File: config.mk
export PLATFORM = asap7
export DESIGN_NAME = led_pwm_driver
export DESIGN_NICKNAME = d
export VERILOG_FILES = /design/src/rtl/led_pkg.sv /design/src/rtl/led_tick_gen.sv /design/src/rtl/led_pwm_driver.sv
export SDC_FILE = /design/constraint.sdc
export NUM_CORES = 1
export LEC_CHECK = 0
export BUFFER_PORTS_ARGS = -buffer_cell BUFx2_ASAP7_75t_R
export CAP_MARGIN = 20
export CORE_MARGIN = 1
export CORE_UTILIZATION = 59
export CORNER = TC
export CTS_BUF_LIST = BUFx8_ASAP7_75t_R
export CTS_CLUSTER_DIAMETER = 30
export DETAILED_ROUTE_END_ITERATION = 8
export GPL_ROUTABILITY_DRIVEN = 0
export GPL_TIMING_DRIVEN = 0
export PLACE_DENSITY = 0.81
export RECOVER_POWER = 50
export SLEW_MARGIN = 0
export SYNTH_ARGS = -nofsm -noshare
export SYNTH_HDL_FRONTEND = slang
export SYNTH_HIERARCHICAL = 1
export SYNTH_MINIMUM_KEEP_SIZE = 0
export SYNTH_SLANG_ARGS = --single-unit
File: constraint.sdc
# times in ps, capacitances in fF
create_clock -name clk -period 430 [get_ports clk]
set_clock_uncertainty 15 [all_clocks]
set_input_delay 129 -clock clk [delete_from_list [all_inputs] [get_ports clk]]
set_output_delay 129 -clock clk [all_outputs]
set_load 1 [all_outputs]
File: src/rtl/led_pkg.sv
// Shared defaults and helper functions for the LED PWM driver and its tick generator.
package led_pkg;

   localparam int unsigned LED_WIDTH         = 8;
   localparam int unsigned LED_PWM_BITS      = 8;
   localparam int unsigned LED_PRESCALE      = 50;
   localparam int unsigned LED_BLINK_PERIODS = 64;

   // Perceptual curve: square law, keeping the full-on code and never rounding a nonzero level to off.
   function automatic int unsigned led_gamma(input int unsigned b, input int unsigned bits);
      int unsigned max_v;
      int unsigned g;
      max_v = (32'd1 << bits) - 32'd1;
      g     = (b * b) >> bits;
      if (b == max_v) begin
         g = max_v;
      end else if ((b != 32'd0) && (g == 32'd0)) begin
         g = 32'd1;
      end
      return g;
   endfunction

   function automatic logic led_duty_on(input int unsigned cnt, input int unsigned bright,
                                        input int unsigned bits);
      int unsigned max_v;
      max_v = (32'd1 << bits) - 32'd1;
      return (bright == max_v) || (cnt < bright);
   endfunction

endpackage

File: src/rtl/led_tick_gen.sv
// Prescaler plus free-running PWM counter; flags the last tick of each PWM period as the boundary.
module led_tick_gen
   import led_pkg::*;
#(
   parameter int unsigned PWM_BITS = LED_PWM_BITS,
   parameter int unsigned PRESCALE = LED_PRESCALE
) (
   input  logic                clk,
   input  logic                reset_n,
   output logic                tick,
   output logic [PWM_BITS-1:0] pwm_cnt,
   output logic                boundary
);

   localparam int unsigned     PW         = (PRESCALE > 1) ? $clog2(PRESCALE) : 1;
   localparam logic [PW-1:0]   PRESC_LAST = PW'(PRESCALE - 1);

   logic [PW-1:0]       presc_q, presc_d;
   logic [PWM_BITS-1:0] pwm_cnt_q, pwm_cnt_d;

   assign tick     = (presc_q == PRESC_LAST);
   assign boundary = tick && (pwm_cnt_q == '1);
   assign pwm_cnt  = pwm_cnt_q;

   always_comb begin
      presc_d   = tick ? '0 : presc_q + 1'b1;
      pwm_cnt_d = tick ? pwm_cnt_q + 1'b1 : pwm_cnt_q;
   end

   always_ff @(posedge clk or negedge reset_n) begin
      if (!reset_n) begin
         presc_q   <= '0;
         pwm_cnt_q <= '0;
      end else begin
         presc_q   <= presc_d;
         pwm_cnt_q <= pwm_cnt_d;
      end
   end

endmodule

File: src/rtl/led_pwm_driver.sv
// LED pin driver: glitch-free pattern/brightness shadows, global PWM and per-LED blink.
// Define LED_GAMMA_EN to pass brightness through a square-law curve before it is latched.
module led_pwm_driver
   import led_pkg::*;
#(
   parameter int unsigned WIDTH         = LED_WIDTH,
   parameter int unsigned PWM_BITS      = LED_PWM_BITS,
   parameter int unsigned PRESCALE      = LED_PRESCALE,
   parameter int unsigned BLINK_PERIODS = LED_BLINK_PERIODS
) (
   input  logic                clk,
   input  logic                reset_n,
   input  logic [WIDTH-1:0]    pattern_in,
   input  logic [PWM_BITS-1:0] brightness,
   input  logic [WIDTH-1:0]    blink_mask,
   output logic [WIDTH-1:0]    led_out,
   output logic                period_strobe
);

   localparam int unsigned   BW         = (BLINK_PERIODS > 1) ? $clog2(BLINK_PERIODS) : 1;
   localparam logic [BW-1:0] BLINK_LAST = BW'(BLINK_PERIODS - 1);

   logic                pwm_tick_unused;
   logic [PWM_BITS-1:0] pwm_cnt;
   logic                boundary;
   logic [PWM_BITS-1:0] bright_in;
   logic                duty;

   logic [WIDTH-1:0]    pattern_sh_q, pattern_sh_d;
   logic [PWM_BITS-1:0] bright_sh_q, bright_sh_d;
   logic [BW-1:0]       blink_cnt_q, blink_cnt_d;
   logic                blink_phase_q, blink_phase_d;
   logic [WIDTH-1:0]    led_out_q, led_out_d;
   logic                period_strobe_q, period_strobe_d;

   led_tick_gen #(
      .PWM_BITS (PWM_BITS),
      .PRESCALE (PRESCALE)
   ) u_tick_gen (
      .clk      (clk),
      .reset_n  (reset_n),
      .tick     (pwm_tick_unused),
      .pwm_cnt  (pwm_cnt),
      .boundary (boundary)
   );

`ifdef LED_GAMMA_EN
   assign bright_in = PWM_BITS'(led_gamma(32'(brightness), PWM_BITS));
`else
   assign bright_in = brightness;
`endif

   // Shadows and blink phase move only on the boundary so the pin drive never changes mid-period.
   always_comb begin
      pattern_sh_d    = pattern_sh_q;
      bright_sh_d     = bright_sh_q;
      blink_cnt_d     = blink_cnt_q;
      blink_phase_d   = blink_phase_q;
      period_strobe_d = boundary;
      if (boundary) begin
         pattern_sh_d = pattern_in;
         bright_sh_d  = bright_in;
         if (blink_cnt_q == BLINK_LAST) begin
            blink_cnt_d   = '0;
            blink_phase_d = ~blink_phase_q;
         end else begin
            blink_cnt_d = blink_cnt_q + 1'b1;
         end
      end
      duty      = led_duty_on(32'(pwm_cnt), 32'(bright_sh_q), PWM_BITS);
      led_out_d = pattern_sh_q & {WIDTH{duty}} & ~(blink_mask & {WIDTH{blink_phase_q}});
   end

   always_ff @(posedge clk or negedge reset_n) begin
      if (!reset_n) begin
         pattern_sh_q    <= '0;
         bright_sh_q     <= '0;
         blink_cnt_q     <= '0;
         blink_phase_q   <= 1'b0;
         led_out_q       <= '0;
         period_strobe_q <= 1'b0;
      end else begin
         pattern_sh_q    <= pattern_sh_d;
         bright_sh_q     <= bright_sh_d;
         blink_cnt_q     <= blink_cnt_d;
         blink_phase_q   <= blink_phase_d;
         led_out_q       <= led_out_d;
         period_strobe_q <= period_strobe_d;
      end
   end

   assign led_out       = led_out_q;
   assign period_strobe = period_strobe_q;

endmodule

Word level (Yosys, flattened, before mapping)

Cells that the tools add are included.

Equality and inequality tests: 4
Div/mod/pow operators: 0
Shift-type cells: 0
Bitwise logic cells: 5
Add/subtract/negate cells: 3
Multipliers: 0
$lt $le $gt $ge: 1
Muxes and demuxes: 2
Reduce and logical (&&, ||, !) cells: 3

Operator list:

| operator                                     | count |
|---|---|
| bitwise AND 8 bit                            | 3 |
| == test 8 bit (second input constant)        | 2 |
| adder 6 x 1 -> 6 bit (second input constant) | 2 |
| == test 6 bit (second input constant)        | 2 |
| 2-to-1 mux 6 bit                             | 2 |
| adder 8 x 1 -> 8 bit (second input constant) | 1 |
| < comparator 8 bit                           | 1 |
| inverter 8 bit                               | 1 |
| AND reduction 2 bit                          | 1 |
| logical AND 1 bit                            | 1 |
| logical OR 1 bit                             | 1 |
| inverter 1 bit                               | 1 |

RAM bits: 0
Memory bits (read-only): 0
Memories kept: 0
Register bits: 46
Latch bits: 0

Longest topological paths before layout

Gate-level depths: netlist of run 1.

Depth in word-level cells: 4
Mapped depth: 9
Gate-level depth less buffers: 8

Modules after synthesis

The synthesis of run 1 kept the hierarchy.

Modules (own cells, without submodules):

| module         | cells each | instances | area each (µm²) | sequential area each (µm²) |
|---|---|---|---|---|
| led_pwm_driver | 140        | 1         | 22.409          | 12.131 |
| led_tick_gen   | 66         | 1         | 10.410          | 5.307 |

Worst setup path before layout of run 1

No wires, ideal clock.

Path kind: register to register
Start point: register u_tick_gen.presc_q[1]
End point: register blink_phase_q
Buffers on the path: 1
Period minus slack after synthesis: 404.2 ps
Cell stages (with the launch flop): 10
Slack: 25.8 ps
Data arrival time: 369.8 ps
Cell sequence: DFFASRHQNx1 -> NAND2x2 -> OR5x1 -> BUFx6f -> OR4x1 -> INVx1 -> INVx2 -> OR4x1 -> OR4x1 -> XNOR2x2

Longest elaborated chain between the ends: 3

RTL lines:

| what                          | RTL line             | RTL |
|---|---|---|
| start, declared               | led_tick_gen.sv:18   | `logic [PW-1:0] presc_q, presc_d;` |
| start signal, assigned        | led_tick_gen.sv:35   | `presc_q <= presc_d;` |
| == test 6 bit                 | led_tick_gen.sv:21   | `assign tick = (presc_q == PRESC_LAST);` |
| logical AND 1 bit             | led_tick_gen.sv:22   | `assign boundary = tick && (pwm_cnt_q == '1);` |
| net boundary                  | led_pwm_driver.sv:25 | `logic boundary;` |
| AND reduction 2 bit (no line) | -                    |  |
| end signal, assigned          | led_pwm_driver.sv:86 | `blink_phase_q <= blink_phase_d;` |
| end, declared                 | led_pwm_driver.sv:32 | `logic blink_phase_q, blink_phase_d;` |

The timed path passes the listed nets, and every way through them passes these cells.
A chain may end at the register's enable or synchronous reset.

Worst setup path after layout of run 1

Start point: register u_tick_gen.presc_q[0]
End point: register blink_cnt_q[5]

Longest elaborated chain between the ends: 2

RTL lines:

| what                 | RTL line             | RTL |
|---|---|---|
| == test 6 bit        | led_tick_gen.sv:21   |  |
| logical AND 1 bit    | led_tick_gen.sv:22   |  |
| net boundary         | led_pwm_driver.sv:25 |  |
| end signal, assigned | led_pwm_driver.sv:85 | `blink_cnt_q <= blink_cnt_d;` |
| end, declared        | led_pwm_driver.sv:31 | `logic [BW-1:0] blink_cnt_q, blink_cnt_d;` |

The timed path passes the listed nets, and every way through them passes these cells.

==> reports/metrics.cfg, run 1 <==
[yosys]
avgSynthCellArea_um2 = 0.160
yosysWarnings = 33
postSynthCellCount = 205
syn_area_um2 = 32.8

[die]
die_h_um = 9.45
io_pins = 35
die_w_um = 9.45
core_um2 = 53.9
fp.dieArea_um2 = 89.4
rows = 27
initial_core_util = 0.608

[detailed_routing]
via_per_inst = 5.93
drt.antenna.violating_nets = 0
m3_length_um = 271
dr_total_vias = 2057
drt_iter0_markers = 43
wl_per_cell_um = 1.48
m4_wirelength_um = 38
drt_wl_total_um = 513
drt-m2-wl_um = 176
drc = 0
drt-pass1-iter-count = 3

[worst_hold_path]
min_to = u_tick_gen/presc_q[0]
hold_depth = 0
hp-class = register to register
hp-start = u_tick_gen/presc_q[0]

[clocking]
cts_buffers = 5
cts_tree = done
htreeDepth = 2
cts.sinks = 46
insertion_delay_ps = 49
path_clk_slew_ps = 17
cts.hold.buffers_added = 0
max-clock-path-buffers = 2
clockRootBuffer = BUFx8
cts_resized = 0

[global_route]
grt_pass1_vias = 2147
grt.m3_usage = 0.165
grtUsagem2 = 0.160
grt.m4_usage = 0.0231
grt_use_total = 0.0781
grt_overflow = 0
grt_pass1_wl_um = 901
grt_start_max_net_pins = 47
gr-max-usage-layer = M3

[power]
clkPwrFrac = 0.517
intPower_w = 0.000117
seqPwrFrac = 0.427
power_density_nw_per_um2 = 4150
cellLeakagePower_nw = 31.7
sw_frac_of_total = 0.297
switchingPower_w = 0.0000495
ir_worst_vdd_uv = 2140
power_frac_comb = 0.057

[critical_path]
r2r_end = blink_cnt_q[5]
startpoint_type = register
crit_path_max_fanout = 9
cp_data_required_time_ps = 448
r2r-start = u_tick_gen/presc_q[0]
reg2reg_depth = 9
end_kind = register
cp.arrival_ps = 438
worstSetupPathType = register to register
r2r_slack_ps = 10

[placement]
io_buffers = 34
hpwl_um = 396

[final_layout]
nets = 318
drive_gt1_frac = 0.311
syn_to_final_growth_pct = 22.2
nFillCells = 304
diodes = 0

[timing]
max_freq_mhz = 2380
tns_ps = 0
holdWs_ps = 32.7
period_share = 0.978
hold_viol_final = 0
period_needed_ps = 420
tightest_slew_ps = 199
drv_slew = 0
rsz0062_at_grt = no
setup_violations = 0
max_slew_margin = 0.378

[run]
drv_cap = 0

[status]
outcome = completed

[cells in the final DEF, fill, tap and decap left out, types with 3 or more instances in the layout]
master	n
OAI21x1	6
XOR2x2	4
AND3x1	8
TIEHIx1	46
XNOR2x1	4
BUFx8	5
INVx1	25
OR4x2	3
OA21x2	9
AOI21x1	8
OR3x1	8
DFFASRHQNx1	46
BUFx2	39
NOR2x1	17
AND2x2	9
AOI22x1	3
XNOR2x2	8
OR4x1	8
AO21x1	18
[repair_timing]
action	in CTS	in global routing
setup endpoints to repair	2	2
pin swaps	0	0
setup buffers	1	1
[metal layers]
| layer | part of all wire | up-vias |
|---|---|---|
| M1 | - | 803 |
| M2 | 0.34 | 1137 |
| M3 | 0.53 | 90 |
| M4 | 0.074 | 27 |
| M5 | 0.051 | 0 |
| M6 | 0 | 0 |
| M7 | 0 | - |
[sequential cells by signal, summed over array words and instances, names as in the netlist]
signal / cells
blink_cnt_q: 6
blink_phase_q: 1
bright_sh_q: 8
led_out: 8
pattern_sh_q: 8
period_strobe: 1
u_tick_gen/presc_q: 6
u_tick_gen/pwm_cnt: 8
[metrics by stage]
step	instances	total power [W]	utilization	cell area [um2]	setup slack (ps)
6_report	347	0.000166	0.742	40.0	9.53
5_1_grt	347	0.000172	0.742	40.0	2.48
2_1_floorplan	249	0.0000758	-	34.7	26.3
3_5_place_dp	337	0.0000822	0.719	38.8	3.37
4_1_cts	346	0.000167	0.741	40.0	5.04
3_3_place_gp	337	0.0000822	0.719	38.8	7.39
[power groups by stage]
stage | sequential, W | combinational (W) | clock [W]
final | 0.0000710 | 0.00000945 | 0.0000859
after global routing | 0.0000708 | 0.0000103 | 0.0000906
after CTS | 0.0000710 | 0.00000935 | 0.0000868
after detailed placement | 0.0000729 | 0.00000932 | 0
after global placement | 0.0000729 | 0.00000932 | 0
after floorplan | 0.0000729 | 0.00000285 | 0
[critical path, cell delays in order (launching register included)]
cell	delay [ps]
DFFASRHQNx1	63
BUFx3	30
OR5x1	55
BUFx6f	26
OR4x1	38
INVx1	25
INVx2	20
OR4x1	53
OR3x1	39
XOR2x2	36
[layout make-up]
cell class              instances  area (um2)  share of cell area
multi-input cells             124        13.4               0.335
flip-flops and latches         46        17.4               0.436
clock inverters                 3       0.248             0.00619
tie cells                      46        2.01              0.0503
inverters                      26        1.15              0.0288
well taps                      54        1.57              0.0393
repair buffers                 36        2.64              0.0659
plain buffers                   7       0.671              0.0168
clock buffers                   5       0.875              0.0218
[worst max path at each step]
stage,start,endpoint,cells after the start
after floorplan,u_tick_gen/presc_q[1],blink_phase_q,9
after global placement,u_tick_gen/presc_q[1],blink_phase_q,9
after detailed placement,u_tick_gen/presc_q[1],blink_phase_q,9
after CTS,u_tick_gen/presc_q[2],blink_phase_q,9
after global routing,u_tick_gen/presc_q[3],blink_phase_q,9
final,u_tick_gen/presc_q[0],blink_cnt_q[5],9
No activity file was read; power rests on OpenSTA's default activity.
==> inputs of run 2 (changes only) <==
- ABC_AREA: not set -> 1
- CAP_MARGIN: 20 -> not set
- CORE_UTILIZATION: 59 -> 60
- PLACE_DENSITY: 0.81 -> 0.82
==> reports/metrics.cfg, run 2 <==
[status]
outcome = completed

[critical_path]
worstSetupPathType = register to register
crit_path_max_fanout = 10  ; +1
worst-path-stages = 11  ; +2
cp.arrival_ps = 398  ; -40 ps
crit_chain = INVx3, NOR2x2, NAND3x2, NOR2x2, AND3x1, BUFx6f, NAND2x1, NOR2x1, NAND2x1, NOR2x1, XOR2x2
cpMaxStageDelayCell = DFFASRHQNx1
max_stage_delay_ps = 72  ; +9 ps
reg2reg_depth = 11  ; +2
r2r_slack_ps = 49  ; +40 ps
end_kind = register
cp_data_required_time_ps = 447  ; about the same
critPathTopFamily = simple AND/OR/NAND/NOR gates
cp.buffers_inverters = 2  ; -2
startpoint_type = register

[detailed_routing]
drt.antenna.violating_nets = 0  ; unchanged
wl_per_cell_um = 1.36  ; -7.7%
drt_iter0_markers = 27  ; -37%
via_per_inst = 5.67  ; -4.4%
drt-pass1-iter-count = 4  ; +1
m4_wirelength_um = 37  ; -2.6%
m3_length_um = 258  ; -4.8%
drc = 0  ; unchanged
drt_wl_total_um = 490  ; -4.5%
dr_total_vias = 2035  ; -1.1%
drt-m2-wl_um = 167  ; -5.1%

[timing]
period_needed_ps = 381  ; -39.5 ps
setup_violations = 0  ; unchanged
tns_ps = 0  ; unchanged
hold_viol_final = 0  ; unchanged
tightest_slew_ps = 195  ; -4.49 ps
drv_slew = 0  ; unchanged
rsz0062_at_grt = no
max_freq_mhz = 2620  ; +10%
fin_ws_ps = 49.0  ; +39.5 ps
max_slew_margin = 0.392  ; +0.0140
period_share = 0.886  ; -0.0919

[final_layout]
nets = 331  ; +4.1%
utilization = 0.758  ; +0.0154
final_cell_mix = DFFASRHQNx1 (46), TIEHIx1 (46), BUFx2 (38)
regArea_um2 = 17.4  ; unchanged
diodes = 0  ; unchanged
final_area_um2 = 41.5  ; +3.6%
nFillCells = 289  ; -4.9%
multiInputGateArea_um2 = 15.0  ; +12%
drive_gt1_frac = 0.243  ; -0.0680
syn_to_final_growth_pct = 20.7

[die]
die_w_um = 9.57  ; +1.2%
core_um2 = 54.7  ; +1.5%
fp.dieArea_um2 = 91.5  ; +2.4%
die_h_um = 9.57  ; +1.2%
io_pins = 35  ; unchanged
rows = 27  ; unchanged
initial_core_util = 0.628  ; +0.0203

[worst_hold_path]
hp-class = register to register
hold_depth = 1  ; +1

[yosys]
synth_comb_area_leader = simple AND/OR/NAND/NOR gates
ys_top_cells_by_count = DFFASRHQNx1 (46), NOR2x1 (32), INVx1 (28)
synth_fa_ha_area_frac = 0
synthDistinctLibCells = 27
synth_compound_area_frac = 0.148
yosysTopAreaCell = DFFASRHQNx1
ys_ff_latch = 46
yosysWarnings = 33  ; unchanged
syn_area_um2 = 34.4  ; +4.8%
ys_async_sr_fraction = 1.00
yosysSeqAreaShare = 0.507
synthXorXnorAreaFrac = 0.0764
avgSynthCellArea_um2 = 0.156  ; -2.3%
synth_most_common_cell = DFFASRHQNx1
ys.flop_type = DFFASRHQNx1
synth_top_area_share = 0.507
synth_area_leaders = DFFASRHQNx1 (51%), NOR2x1 (8.1%), AO21x1 (6.6%)
postSynthCellCount = 220  ; +7.3%
synth-simple-area-share = 0.212

[placement]
hpwl_um = 390  ; -1.5%
post_dp_cell_area_um2 = 40.3  ; +4.1%
io_buffers = 34  ; unchanged
preCtsSetupSlack_ps = 56.0  ; +52.6 ps

[power]
clkPwrFrac = 0.522  ; +0.005
cellLeakagePower_nw = 31.0  ; -2.2%
switchingPower_w = 0.0000454  ; -8.2%
intPower_w = 0.000122  ; +4.8%
seqPwrFrac = 0.423  ; -0.004
sw_frac_of_total = 0.270  ; -0.0269
ir_worst_vdd_uv = 1660  ; -22%
power_density_nw_per_um2 = 4050  ; -2.6%
power_frac_comb = 0.055  ; -0.002

[global_route]
grt_pass1_vias = 2071  ; -3.5%
grt_overflow = 0  ; unchanged
grt_start_max_net_pins = 47  ; unchanged
grt_pass1_wl_um = 855  ; -5.1%
grt_use_total = 0.0737  ; -0.00444

[clocking]
cts_tree = done
clockRootBuffer = BUFx8
cts_resized = 0  ; unchanged
cts.hold.buffers_added = 0  ; unchanged
insertion_delay_ps = 49  ; about the same
max-clock-path-buffers = 2  ; unchanged
path_clk_slew_ps = 16  ; about the same
cts_buffers = 5  ; unchanged
cts.sinks = 46  ; unchanged
cts_setup_buffers = 0  ; -1
htreeDepth = 2  ; unchanged

[run]
drv_cap = 0  ; unchanged

==> run 2: cell families after synthesis <==
group,count (synthesis)
simple gates,71
compound gates,50
flops,46
buf+inv,35
xor+xnor,16
other cells,2
==> run 2: power groups by stage <==
stage               sequential, W  combinational [W]   clock, W
finish                  0.0000711         0.00000924  0.0000875
detailed placement      0.0000729         0.00000914          0
floorplan               0.0000729         0.00000285          0
global route            0.0000710          0.0000100  0.0000912
CTS                     0.0000711         0.00000914  0.0000889
global placement        0.0000729         0.00000914          0
==> run 2: layout make-up <==
cell class / instances / area share
sequential: 46 / 0.421
multi-input combinational: 137 / 0.361
timing repair buffer: 34 / 0.0598
tie: 46 / 0.0485
tap: 54 / 0.0380
inverter: 30 / 0.0341
clock buffer: 6 / 0.0253
buffer: 5 / 0.0105
clock inverter: 1 / 0.00176
==> run 2: metal layers <==
| layer | up-vias | global-route usage | share of wire |
|---|---|---|---|
| M7 | - | 0 | 0 |
| M6 | 0 | 0 | 0 |
| M5 | 0 | 0.0283 | 0.051 |
| M4 | 30 | 0.0308 | 0.076 |
| M3 | 81 | 0.159 | 0.53 |
| M2 | 1122 | 0.141 | 0.34 |
| M1 | 802 | - | - |
==> run 2: worst reg2reg max path, stage by stage (launching register included) <==
cell	delay (ps)
DFFASRHQNx1	72
INVx3	17
NOR2x2	16
NAND3x2	41
NOR2x2	32
AND3x1	28
BUFx6f	26
NAND2x1	23
NOR2x1	19
NAND2x1	22
NOR2x1	20
XOR2x2	37
==> run 2: path summary, 6_finish.rpt <==
kind                                       start                    end
min in group asynchronous                reset_n         blink_cnt_q[1]
max                        u_tick_gen/presc_q[1]         blink_cnt_q[4]
min reg2reg                u_tick_gen/pwm_cnt[4]  u_tick_gen/pwm_cnt[4]
min                        u_tick_gen/pwm_cnt[4]  u_tick_gen/pwm_cnt[4]
max in group asynchronous                reset_n  u_tick_gen/presc_q[1]
max reg2reg                u_tick_gen/presc_q[1]         blink_cnt_q[4]
==> run 2: per-stage QoR <==
| step | total power [W] | cells | hold slack (ps) |
|---|---|---|---|
| 6_report | 0.000168 | 359 | 43.5 |
| 3_3_place_gp | 0.0000821 | 352 | 42.9 |
| 4_1_cts | 0.000169 | 359 | 44.3 |
| 3_5_place_dp | 0.0000820 | 352 | 43.9 |
| 2_1_floorplan | 0.0000758 | 264 | 41.2 |
| 5_1_grt | 0.000172 | 359 | 45.3 |
